`src/rtl/if_pkg.sv`:
```
// ----------------------------------------------------------------------------
// if_pkg
// Shared definitions for the instruction-fetch stage:
//   - FSM state encoding (S_FETCH, S_HOLD)
//   - NOP_INSTR, the word presented to IF/ID when no instruction is valid
//   - default RESET_PC / PC_INC values
//   - next_pc(): sequential PC advance (wraps modulo 2^32)
// ----------------------------------------------------------------------------
package if_pkg;

    localparam logic [0:0]  S_FETCH = 1'b0;  // request outstanding, waiting for ack
    localparam logic [0:0]  S_HOLD  = 1'b1;  // word parked in skid buffer, no request

    localparam logic [31:0] NOP_INSTR        = 32'h0000_0000;
    localparam logic [31:0] DEFAULT_RESET_PC = 32'h0000_0000;
    localparam logic [31:0] DEFAULT_PC_INC   = 32'd4;

    // Plain 32-bit add: 32'hFFFF_FFFC + 4 wraps to 0 with no flag.
    function automatic logic [31:0] next_pc(input logic [31:0] pc, input logic [31:0] inc);
        return pc + inc;
    endfunction

endpackage

```
`src/rtl/if_fetch_unit_if.sv`:
```
// ----------------------------------------------------------------------------
// if_fetch_unit_if
// Instruction-memory request bus between the fetch unit and instruction memory.
//   imem_req   : fetch unit -> memory, request valid
//   imem_addr  : fetch unit -> memory, request address (the current pc)
//   imem_ack   : memory -> fetch unit, imem_rdata valid this cycle
//   imem_rdata : memory -> fetch unit, fetched instruction word
// Modports: master (fetch unit side), slave (memory side).
// ----------------------------------------------------------------------------
interface if_fetch_unit_if;

    logic        imem_req;
    logic [31:0] imem_addr;
    logic        imem_ack;
    logic [31:0] imem_rdata;

    modport master (
        output imem_req,
        output imem_addr,
        input  imem_ack,
        input  imem_rdata
    );

    modport slave (
        input  imem_req,
        input  imem_addr,
        output imem_ack,
        output imem_rdata
    );

endinterface

```
`src/rtl/if_fetch_unit_skid_buf.sv`:
```
// ----------------------------------------------------------------------------
// if_skid_buf
// One-entry buffer holding a fetched word and its pc while IF/ID is stalled.
// Only instantiated when IF_SKID_BUF_EN is defined.
//   clock, reset       : clock, synchronous active-high reset
//   load               : capture load_data/load_pc, set valid
//   clear              : drop the entry (redirect)
//   unload             : entry consumed, clear valid
//   data, pc, valid    : buffered contents
// ----------------------------------------------------------------------------
module if_skid_buf (
    input  logic        clock,
    input  logic        reset,
    input  logic        load,
    input  logic        clear,
    input  logic        unload,
    input  logic [31:0] load_data,
    input  logic [31:0] load_pc,
    output logic [31:0] data,
    output logic [31:0] pc,
    output logic        valid
);

    always_ff @(posedge clock) begin
        if (reset || clear) begin
            valid <= 1'b0;
            data  <= '0;
            pc    <= '0;
        end else if (load) begin
            valid <= 1'b1;
            data  <= load_data;
            pc    <= load_pc;
        end else if (unload) begin
            valid <= 1'b0;
        end
    end

endmodule

```
`src/rtl/if_fetch_unit.sv`:
```
// ----------------------------------------------------------------------------
// if_fetch_unit
// Instruction-fetch stage: owns the pc, issues instruction-memory requests and
// registers fetched words for the IF/ID pipeline register.
//   clock, reset  : clock, synchronous active-high reset
//   stall         : hazard unit hold; freezes outputs and pc
//   redirect      : taken branch/jump, highest priority; loads redirect_pc
//   redirect_pc   : redirect target
//   imem          : instruction-memory bus (master side)
//   instr_out     : instruction to IF/ID, NOP_INSTR when instr_valid=0
//   instr_valid   : instr_out is a real instruction
//   pc_out        : pc of instr_out
//   if_id_write   : IF/ID write enable, combinational ~stall
// Build option: define IF_SKID_BUF_EN to keep a word acked during a stall in
// a one-entry skid buffer instead of dropping and re-fetching it.
// ----------------------------------------------------------------------------
module if_fetch_unit
    import if_pkg::*;
#(
    parameter logic [31:0] RESET_PC = DEFAULT_RESET_PC,
    parameter logic [31:0] PC_INC   = DEFAULT_PC_INC
) (
    input  logic                   clock,
    input  logic                   reset,
    input  logic                   stall,
    input  logic                   redirect,
    input  logic [31:0]            redirect_pc,
    if_fetch_unit_if.master        imem,
    output logic [31:0]            instr_out,
    output logic                   instr_valid,
    output logic [31:0]            pc_out,
    output logic                   if_id_write
);

    logic [0:0]  state;
    logic [31:0] pc;

    // Request is gated by reset so nothing is issued during the reset cycle.
    assign imem.imem_req  = !reset && (state == S_FETCH);
    assign imem.imem_addr = pc;
    assign if_id_write    = !stall;

`ifdef IF_SKID_BUF_EN
    logic        skid_load;
    logic        skid_clear;
    logic        skid_unload;
    logic [31:0] skid_data;
    logic [31:0] skid_pc;
    logic        skid_valid;

    assign skid_load   = !reset && !redirect && (state == S_FETCH) && imem.imem_ack && stall;
    assign skid_clear  = redirect;
    assign skid_unload = !reset && !redirect && (state == S_HOLD) && !stall;

    if_skid_buf u_skid (
        .clock     (clock),
        .reset     (reset),
        .load      (skid_load),
        .clear     (skid_clear),
        .unload    (skid_unload),
        .load_data (imem.imem_rdata),
        .load_pc   (pc),
        .data      (skid_data),
        .pc        (skid_pc),
        .valid     (skid_valid)
    );
`endif

    always_ff @(posedge clock) begin
        if (reset) begin
            pc          <= RESET_PC;
            state       <= S_FETCH;
            instr_out   <= NOP_INSTR;
            instr_valid <= 1'b0;
            pc_out      <= '0;
        end else if (redirect) begin
            // Overrides stall and any ack arriving this cycle.
            pc          <= redirect_pc;
            state       <= S_FETCH;
            instr_out   <= NOP_INSTR;
            instr_valid <= 1'b0;
        end else if (state == S_FETCH) begin
            if (imem.imem_ack && !stall) begin
                instr_out   <= imem.imem_rdata;
                pc_out      <= pc;
                instr_valid <= 1'b1;
                pc          <= next_pc(pc, PC_INC);
            end else if (imem.imem_ack) begin
`ifdef IF_SKID_BUF_EN
                // Word parked in the skid buffer; request stops until drained.
                pc    <= next_pc(pc, PC_INC);
                state <= S_HOLD;
`else
                // Word dropped; same address is requested again.
                pc    <= pc;
`endif
            end else if (!stall) begin
                instr_out   <= NOP_INSTR;
                instr_valid <= 1'b0;
            end
        end else begin
`ifdef IF_SKID_BUF_EN
            if (!stall && skid_valid) begin
                instr_out   <= skid_data;
                pc_out      <= skid_pc;
                instr_valid <= 1'b1;
                state       <= S_FETCH;
            end
`else
            state <= S_FETCH;
`endif
        end
    end

endmodule

```
`src/flat_wrapper.sv`:
```
// flat-port wrapper written by rule: the top's interface ports become plain ports
module if_fetch_unit_flat import if_pkg::*;
#(
    parameter logic [31:0] RESET_PC = DEFAULT_RESET_PC,
    parameter logic [31:0] PC_INC   = DEFAULT_PC_INC
)
  (clock, reset, stall, redirect, redirect_pc, instr_out, instr_valid, pc_out, if_id_write, imem_imem_req, imem_imem_addr, imem_imem_ack, imem_imem_rdata);
  if_fetch_unit_if imem_i ();
  input  logic clock;
  input  logic reset;
  input  logic stall;
  input  logic redirect;
  input  logic [31:0] redirect_pc;
  output logic [31:0] instr_out;
  output logic instr_valid;
  output logic [31:0] pc_out;
  output logic if_id_write;
  output wire logic [$bits(imem_i.imem_req)-1:0] imem_imem_req;
  output wire logic [$bits(imem_i.imem_addr)-1:0] imem_imem_addr;
  input wire logic [$bits(imem_i.imem_ack)-1:0] imem_imem_ack;
  input wire logic [$bits(imem_i.imem_rdata)-1:0] imem_imem_rdata;
  assign imem_imem_req = imem_i.imem_req;
  assign imem_imem_addr = imem_i.imem_addr;
  assign imem_i.imem_ack = imem_imem_ack;
  assign imem_i.imem_rdata = imem_imem_rdata;
  if_fetch_unit #(.RESET_PC(RESET_PC), .PC_INC(PC_INC)) u_core (.clock(clock), .reset(reset), .stall(stall), .redirect(redirect), .redirect_pc(redirect_pc), .imem(imem_i), .instr_out(instr_out), .instr_valid(instr_valid), .pc_out(pc_out), .if_id_write(if_id_write));
endmodule
```
`config.mk`:
```
export PLATFORM = asap7
export DESIGN_NAME = if_fetch_unit_flat
export DESIGN_NICKNAME = d
export VERILOG_FILES = /design/src/rtl/if_pkg.sv /design/src/rtl/if_fetch_unit_if.sv /design/src/rtl/if_fetch_unit_skid_buf.sv /design/src/rtl/if_fetch_unit.sv /design/src/flat_wrapper.sv
export SDC_FILE = /design/constraint.sdc
export NUM_CORES = 1
export LEC_CHECK = 0
export BUFFER_PORTS_ARGS = -buffer_cell BUFx2_ASAP7_75t_R
export CAP_MARGIN = 15
export CORE_MARGIN = 2
export CORE_UTILIZATION = 55
export CORNER = BC
export DETAILED_ROUTE_END_ITERATION = 8
export PLACE_DENSITY_LB_ADDON = 0.1
export SYNTH_ARGS = -nofsm -noshare
export SYNTH_HDL_FRONTEND = slang
export SYNTH_HIERARCHICAL = 1
export SYNTH_MINIMUM_KEEP_SIZE = 0
export SYNTH_SLANG_ARGS = --single-unit
```
`constraint.sdc`:
```
# times in ps, capacitances in fF
create_clock -name clock -period 423 [get_ports clock]
set_input_delay 126.9 -clock clock [delete_from_list [all_inputs] [get_ports clock]]
set_output_delay 126.9 -clock clock [all_outputs]
set_load 1 [all_outputs]
```
==> impl_results.md, run 1 <==
- FF-to-FF End: u_core/imem.imem_addr[22]
- Post-CTS Setup Repair Bufs: 0
- Kind of critical path: input port to output port
- Syn. warnings: 33
- Crit path DAT: about 170 ps
- Share of cells above drive strength 1: 0.438
- Final Cell Area: slightly above 80 um2
- Post-DRT Antenna Nets: 0
- Post-Syn Area: a little under 70 um2
- Via density: 6.88
- GRT Total Usage: 0.0860
- Hold EP: u_core/pc_out[29]
- Total Wirelength: 1680 um
- WL per Instance: about 2.2 um
- Hold Buf Count CTS: 0
- HPWL Detailed: between 1000 and 1500 um
- Core area: 120 um2
- Via count: roughly 5400
- IO Pins: about 170
- CP Buf/Inv Count: 3
- # clock sinks: 97
- Power per cell area: just under 9000 nW/um2
- Worst R2R Start: u_core/imem.imem_addr[2]
- Min-delay src: u_core/pc_out[29]
- Final clock skew: 2.80 ps
- Worst-path fanout max: 3
- Post-route DRC: 0
- # setup viols final: 0
- Total of max-cap violations: 0
- Layout net count: 762
- Largest cells by area after synthesis: DFFHQNx1 42%, INVx1 6.7%, AO22x1 6.6%, OA211x2 6.2%, AND2x2 6.0%
- Number of cells on the critical path: 3
- WL M2: between 600 and 700 um
- Hold crit path type: register to register
- Pin count of the biggest net entering global routing: 56
- DRT iter0 DRCs: approximately 130
- Initial Utilization: 0.569
- Slew @ Worst Pin: about 120 ps
- Die height: between 15 and 20 um
- Tcrit/Tclk final: 0.706
- Worst EP required: slightly below 300 ps
- Status: finished clean
- Core Rows: 40
- Final GP Congestion: around 0.57
- Fin. Hold Viols: 0
- Complex-gate fraction of the synthesized area: 0.208
- I/O Buffers: ~170
- Post-synthesis xor/xnor area fraction: 0.0291
- H-tree level count: 3
- Cell family with most CP delay: buffers and inverters
- Min Tclk post-route: 299 ps
- Clock tree buffer depth: 2
- R2R cell count: 5
- Die Wd: between 15 and 20 um
- Post-synthesis simple-gate area fraction: 0.237
- Drt pass-1 iters: 3
- Fill cells: ~660
- Post-synthesis adder-cell area fraction: 0
- Lkg Pwr: a little over 50 nW
- Max-slew headroom: 0.634
- Placement Cell Area: roughly 80 um2
- Number of global-route vias before repair: approximately 4900
- Peak ir drop on the vdd network: 0.00558 V
- Largest area contributor in the netlist: DFFHQNx1
- Synth top area share: 0.416
- Total nets after synthesis: a little over 600
- Crit. End Element: output port
- Post-synth cell types: 31
- Synthesized instance count: around 550
- N_diodes: 0
- Die ar.: 229 um2
- Clock transition at path regs: 21 ps
- Worst-path cell with the longest stage delay: BUFx2
- Register-to-register setup slack: between 150 and 200 ps
- CTS root buffer: BUFx4
- First-pass GRT wire length: approximately 2500 um
- Yosys reg bits: a little under 100
- Total grt overflow: 0
- Largest family of logic cells by synthesized area: simple AND/OR/NAND/NOR gates
- Share of the yosys chip area belonging to registers: 0.416
- Pins Over Slew Limit: 0
- RSZ-0062 raised after global routing: no
- Largest stage delay on the critical path: roughly 17 ps
- TritonCTS clock tree: built
- Layout area overhead: 21.3%
- DR WL M4: 182 um
- Hold Path Cell Cnt: 1
- Peak Freq: about 3300 MHz
- CP cell instances: BUFx2, INVx1, BUFx2
- Post-CTS resize count: 0
- TritonCTS Buffers: 9
- Mean Syn Cell Area: about 0.12 um2
- M3 routed WL: ~760 um
- Setup TNS: 0 ps
- Most used cell, CP: BUFx2
- CP Launch Type: input port
- Clock Latency Late Sink: 49 ps
==> cell type report <==
cell class              instances  area (um2)  area share
multi-input cells             307        32.3       0.391
flip-flops and latches         97        28.3       0.343
repair buffers                174        12.8       0.156
inverters                     104        4.55      0.0551
well taps                      80        2.33      0.0283
clock buffers                  15        2.13      0.0258
clock inverters                 1       0.117     0.00141
==> registers in the layout, indices dropped and copies added, names as in the netlist <==
name and flops:
u_core/instr_out 32, u_core/instr_valid 1, u_core/pc_out 32, u_core/imem.imem_addr 32
==> through the flow <==
stage | util | hold WS [ps] | power [mW] | worst slack, ps | instances
floorplan | - | 39.0 | 0.459 | 92.1 | 547
global placement | 0.672 | 40.6 | 0.497 | 119 | 762
detailed placement | 0.672 | 41.2 | 0.498 | 117 | 762
CTS | 0.691 | 42.2 | 0.736 | 124 | 778
global route | 0.691 | 43.9 | 0.751 | 122 | 778
finish | 0.691 | 42.7 | 0.734 | 124 | 778
==> layout by cell type (no fill, tap or decap), types with 10 or more instances in the layout <==
master	count
AND3x1	12
AND2x2	47
NAND2x1	39
NOR2x1	14
OR2x2	10
INVx1	104
AO22x1	34
DFFHQNx1	97
OR5x1	11
OR3x1	20
OA211x2	36
OR4x1	13
AO21x1	15
BUFx2	168
==> kinds of logic (layout without fill, tap and decap cells) <==
family	after synthesis	in the layout
AO/OA/AOI/OAI	119	119
buffers and inverters	143	294
XOR/XNOR	12	12
flip-flops	97	97
AND/OR/NAND/NOR	176	176
==> worst max-delay path by stage <==
stage	slack (ps)	from	endpoint
global route	122	reset	imem_imem_req
global placement	119	stall	u_core/imem.imem_addr[22]
detailed placement	117	stall	u_core/imem.imem_addr[22]
floorplan	92	reset	imem_imem_req
finish	124	reset	imem_imem_req
CTS	124	reset	imem_imem_req
==> where the power goes <==
group	total, mW	internal, mW	switching, mW
combinational	0.109	0.0579	0.0508
sequential	0.375	0.361	0.0140
clock	0.250	0.131	0.120
==> synthesized netlist by cell type, drive strengths merged <==
cell	n
AOI21	7
AND2	47
OR4	15
INV	104
OAI21	7
OA31	1
AOI22	1
NOR2	14
OR5	11
AO22	34
AND5	1
NAND2	39
XNOR2	12
OA211	36
AOI211	1
OR3	22
AO21	15
BUF	39
AND4	3
DFFHQN	97
OR2	11
AO32	4
OA21	8
AO221	5
AND3	13
==> metal layers <==
| layer | vias up | track usage | share of wire |
|---|---|---|---|
| M1 | 2105 | - | - |
| M2 | 2761 | 0.184 | 0.38 |
| M3 | 382 | 0.163 | 0.45 |
| M4 | 103 | 0.0393 | 0.11 |
| M5 | 0 | 0.0358 | 0.061 |
| M6 | 0 | 0 | 0 |
| M7 | - | 0 | 0 |
Power figures use the tool's default switching activity.
==> run 2, diff against run 1 <==
--- a/config.mk
+++ b/config.mk
@@ -8,7 +8,7 @@
 export BUFFER_PORTS_ARGS = -buffer_cell BUFx2_ASAP7_75t_R
 export CAP_MARGIN = 15
 export CORE_MARGIN = 2
-export CORE_UTILIZATION = 55
+export CORE_UTILIZATION = 47
 export CORNER = BC
 export DETAILED_ROUTE_END_ITERATION = 8
 export PLACE_DENSITY_LB_ADDON = 0.1
==> constraint.sdc (replaced) <==
# times in ps, capacitances in fF
create_clock -name clock -period 252 [get_ports clock]
set_input_delay 75.6 -clock clock [delete_from_list [all_inputs] [get_ports clock]]
set_output_delay 75.6 -clock clock [all_outputs]
set_load 1 [all_outputs]
==> impl_results.md, run 2 (synthesized netlist as in run 1, its figures left out) <==
- Status: finished clean
- Via count: 5335 (-0.30%)
- Pins Over Slew Limit: 0 (unchanged)
- TritonCTS Buffers: 9 (unchanged)
- Final std cells w/o fill: 803 (+3.2%)
- Setup TNS: 0 ps (unchanged)
- I/O Buffers: 167 (unchanged)
- Most frequent cells in the layout: 167 x BUFx2, 104 x INVx1, 97 x DFFHQNx1
- Share of cells above drive strength 1: 0.453 (+0.0149)
- Power per cell area: 14200 nW/um2 (+59%)
- IO Pins: 168 (unchanged)
- Final GP Congestion: 0.589 (+3.8%)
- DRT iter0 DRCs: 173 (+30%)
- Drt pass-1 iters: 4 (+1)
- Layout net count: 781 (+2.5%)
- Die Wd: 16.0 um (+6.0%)
- Placement Cell Area: 82.5 um2 (+2.7%)
- GRT Total Usage: 0.0808 (-0.00519)
- Hold crit path type: input port to register
- WL per Instance: 2.16 um (about the same)
- N_diodes: 0 (unchanged)
- Via density: 6.64 (-3.4%)
- Clock tree buffer depth: 2 (unchanged)
- Hold_ws: 37.7 ps (-4.96 ps)
- TritonCTS clock tree: built
- HPWL Detailed: 1340 um (+5.2%)
- Die height: 16.0 um (+6.0%)
- Final clock skew: 3.21 ps (+0.404 ps)
- Post-DRT Antenna Nets: 0 (unchanged)
- First-pass GRT wire length: 2690 um (+5.6%)
- Final worst slack: 33.7 ps (-90.6 ps)
- Initial Utilization: 0.491 (-0.0781)
- Total Wirelength: 1730 um (+3.2%)
- Tcrit/Tclk final: 0.866
- Final Cell Area: 84.4 um2 (+2.2%)
- R2R cell count: 5 (unchanged)
- Core area: 139 um2 (+16%)
- Fin. Hold Viols: 0 (unchanged)
- Worst R2R Start: u_core/imem.imem_addr[11]
- H-tree level count: 3 (unchanged)
- Pin count of the biggest net entering global routing: 57 (+1.8%)
- Post-CTS Setup Repair Bufs: 0 (unchanged)
- Post-Route Utilization: 0.609 (-0.0814)
- Lkg Pwr: 53.5 nW (+3.9%)
- Total of max-cap violations: 0 (unchanged)
- Number of global-route vias before repair: 5055 (+4.1%)
- Commonest non-fill, non-tap cell in the layout: BUFx2
- Min-delay src: redirect_pc[17]
- Hold Path Cell Cnt: 3 (+2)
- Pre-CTS setup slack: 23.0 ps (-94.0 ps)
- Hold Buf Count CTS: 0 (unchanged)
- FF-to-FF End: u_core/imem.imem_addr[18]
- Total chip power: 1.19 mW (+63%)
- CTS root buffer: BUFx4
- Crit. End Element: register
- Peak ir drop on the vdd network: 0.00545 V (-2.3%)
- CP Launch Type: register
- DP Cell Count: 787 (+3.3%)
- Clock transition at path regs: 22 ps (about the same)
- # clock sinks: 97 (unchanged)
- Max-slew headroom: 0.805 (+0.171)
- Crit path DAT: 268 ps (+96 ps)
- # setup viols final: 0 (unchanged)
- Hold EP: u_core/imem.imem_addr[17]
- Clock Latency Late Sink: 50 ps (about the same)
- Total grt overflow: 0 (unchanged)
- Min Tclk post-route: ~220 ps
- Layout area overhead: 24.0%
- Post-CTS resize count: 0 (unchanged)
- Die ar.: 257 um2 (+12%)
- Register-to-register setup slack: 34 ps (-158 ps)
- Post-route DRC: 0 (unchanged)
- Worst-path fanout max: 9 (+6)
- Worst EP required: 301 ps (+5 ps)
- Peak Freq: around 4600 MHz
- RSZ-0062 raised after global routing: no
- Slew @ Worst Pin: 62.3 ps (-54.8 ps)
- Core Rows: 43 (+7.5%)
- Kind of critical path: register to register
[run 2: cell types whose count changed in the layout (fill, tap and decap cells not counted), sizes merged]
cell,before,now
BUF,189,205
INV,105,108
[run 2: area by class of cell]
| cell class | instances | area (um2) |
|---|---|---|
| fill | 750 | 54.2 |
| multi-input combinational | 307 | 32.3 |
| sequential | 97 | 28.3 |
| timing repair buffer | 193 | 14.9 |
| inverter | 104 | 4.55 |
| tap | 86 | 2.51 |
| clock buffer | 12 | 1.50 |
| clock inverter | 4 | 0.394 |
[run 2: layer usage]
metal  global-route usage  up-vias  wire length (um)
M1                      -     2142                 -
M2                  0.174     2750               676
M3                  0.146      349               736
M4                 0.0415       94               207
M5                 0.0370        0               111
M6                      0        0                 0
M7                      0        -                 0
[run 2: worst max-delay path by stage]
stage	to	slack (ps)	start	cells past startpoint
floorplan	imem_imem_req	24	reset	4
global placement	u_core/imem.imem_addr[22]	25	imem_imem_ack	6
detailed placement	u_core/imem.imem_addr[22]	23	imem_imem_ack	6
CTS	imem_imem_addr[15]	34	u_core/imem.imem_addr[15]	2
global route	imem_imem_addr[16]	29	u_core/imem.imem_addr[16]	2
finish	u_core/imem.imem_addr[18]	34	u_core/imem.imem_addr[11]	5
[run 2: power breakdown]
group	switching (mW)	total (mW)	internal [mW]
sequential	0.0169	0.623	0.606
clock	0.210	0.372	0.161
combinational	0.0944	0.200	0.105
total	0.322	1.19	0.873
[run 2: critical path, stage by stage (launching register included)]
cell	delay, ps
DFFHQNx1	46
OR4x1	48
OR5x1	54
OR3x1	29
XNOR2x1	16
OA211x2	22
==> run 3, diff against run 2 <==
--- a/config.mk
+++ b/config.mk
@@ -11,6 +11,7 @@
 export CORE_UTILIZATION = 47
 export CORNER = BC
 export DETAILED_ROUTE_END_ITERATION = 8
+export GPL_TIMING_DRIVEN = 0
 export PLACE_DENSITY_LB_ADDON = 0.1
 export SYNTH_ARGS = -nofsm -noshare
 export SYNTH_HDL_FRONTEND = slang
==> impl_results.md, run 3 (synthesized netlist as in run 1, its figures left out) <==
- Post-route DRC: 0 (unchanged)
- Clock transition at path regs: 22 ps (about the same)
- Layout net count: 791 (+1.3%)
- Min Tclk post-route: 249 ps (+30.2 ps)
- I/O Buffers: 165 (-1.2%)
- Number of global-route vias before repair: 5037 (-0.36%)
- Pins Over Slew Limit: 0 (unchanged)
- CP Launch Type: input port
- Die ar.: 257 um2 (unchanged)
- Global routing's busiest layer: M2
- Peak Freq: 4020 MHz (-12%)
- Drt pass-1 iters: 4 (unchanged)
- Worst EP required: 176 ps (-125 ps)
- GRT Total Usage: 0.0848 (+0.00404)
- HPWL Detailed: 1450 um (+8.6%)
- WL per Instance: 2.28 um (+6.0%)
- DRT iter0 DRCs: 132 (-24%)
- Via density: 6.73 (+1.3%)
- M3 Use GR: 0.153 (+0.00727)
- Core area: 139 um2 (unchanged)
- CTS root buffer: BUFx4
- Hold crit path type: input port to register
- Power per cell area: 14900 nW/um2 (+4.9%)
- Total of max-cap violations: 0 (unchanged)
- Kind of critical path: input port to output port
- Core Rows: 43 (unchanged)
- Hold Buf Count CTS: 0 (unchanged)
- Footprint of the multi-input gates: 32.3 um2 (about the same)
- N_diodes: 0 (unchanged)
- Max-slew headroom: 0.824 (+0.0189)
- Commonest non-fill, non-tap cell in the layout: BUFx2
- Fin. Hold Viols: 0 (unchanged)
- IO Pins: 168 (unchanged)
- Clock Latency Late Sink: 50 ps (about the same)
- Grt M4 use: 0.0401 (-0.00136)
- Die Wd: 16.0 um (unchanged)
- Via count: 5469 (+2.5%)
- Worst-path fanout max: 19 (+10)
- Total Wirelength: 1860 um (+7.3%)
- Lkg Pwr: 53.4 nW (-0.20%)
- Post-DRT Antenna Nets: 0 (unchanged)
- Peak ir drop on the vdd network: 0.00579 V (+6.2%)
- Most frequent cells in the layout: 200 x BUFx2, 104 x INVx1, 97 x DFFHQNx1
- First-pass GRT wire length: 2770 um (+3.0%)
- Status: finished clean
- Slew @ Worst Pin: 56.3 ps (-6.04 ps)
- Fill cells: 781 (+4.1%)
- TritonCTS clock tree: built
- Post-CTS resize count: 0 (unchanged)
- Layout area overhead: 25.1%
- Crit. End Element: output port
- Clock tree buffer depth: 2 (unchanged)
- Total grt overflow: 0 (unchanged)
- Global Route M2 Usage: 0.179 (+0.00526)
- Final clock skew: 3.51 ps (+0.301 ps)
- Final GP Congestion: 0.593 (+0.59%)
- Hold_ws: 36.6 ps (-1.06 ps)
- RSZ-0062 raised after global routing: no
- # setup viols final: 0 (unchanged)
- # clock sinks: 97 (unchanged)
- Placement Cell Area: 82.6 um2 (+0.12%)
- Final Cell Area: 85.1 um2 (+0.88%)
- Post-Route Utilization: 0.615 (+0.00537)
- Reg area: 28.3 um2 (unchanged)
- Crit path DAT: 173 ps (-95 ps)
- Share of cells above drive strength 1: 0.459 (+0.00614)
- TritonCTS Buffers: 9 (unchanged)
- Pin count of the biggest net entering global routing: 20 (-65%)
- H-tree level count: 3 (unchanged)
- Tcrit/Tclk final: 0.986 (+0.120)
- Initial Utilization: 0.491 (unchanged)
- Die height: 16.0 um (unchanged)
[run 3: cell types whose count changed in the layout (fill, tap and decap cells not counted), sizes merged]
cell     before  now
INV         108  106
CKINVDC       0    1
BUF         205  216
[run 3: layout make-up]
cell class                 instances  area share
multi-input combinational        307       0.379
sequential                        97       0.332
timing repair buffer             165       0.141
inverter                         104      0.0534
buffer                            38      0.0337
tap                               86      0.0295
clock buffer                      13      0.0252
clock inverter                     3     0.00548
[run 3: layer usage]
metal	vias to the layer above	routed length [um]	share of wire
M7	-	0	0
M6	0	0	0
M5	0	138	0.074
M4	105	216	0.12
M3	374	791	0.43
M2	2828	711	0.38
M1	2162	-	-
[run 3: what timing repair did]
action / in CTS / in global routing
setup buffers: 0 / 0
endpoints found under the setup margin: 1 / 0
hold endpoints to repair: 0 / 0
[run 3: worst paths after layout]
| kind | slack [ps] | startpoint | depth (start not counted) | end |
|---|---|---|---|---|
| worst max-delay path | 3 | reset | 4 | imem_imem_req |
| worst min-delay path | 37 | redirect_pc[14] | 2 | u_core/imem.imem_addr[14] |
| worst min register to register | 43 | u_core/pc_out[29] | 1 | u_core/pc_out[29] |
| worst max register to register | 24 | u_core/imem.imem_addr[2] | 6 | u_core/imem.imem_addr[22] |
[run 3: critical path: stages]
cell,delay (ps)
BUFx2,21
INVx1,14
BUFx2,35
BUFx2,22
[run 3: metrics by stage]
step / worst slack, ps / instances / power [mW] / setup TNS [ps]
after floorplan: 23.7 / 547 / 0.771 / 0
after global placement: -8.54 / 798 / 0.842 / -8.54
after detailed placement: -9.47 / 798 / 0.843 / -9.47
after CTS: 5.91 / 813 / 1.27 / 0
after global routing: 0.604 / 813 / 1.30 / 0
final: 3.43 / 813 / 1.26 / 0
[run 3: power breakdown]
group | internal, mW | switching [mW] | leakage [nW]
clock network | 0.235 | 0.210 | 2.11
logic | 0.101 | 0.0896 | 35.4
registers | 0.606 | 0.0228 | 15.8
total | 0.942 | 0.322 | 53.4
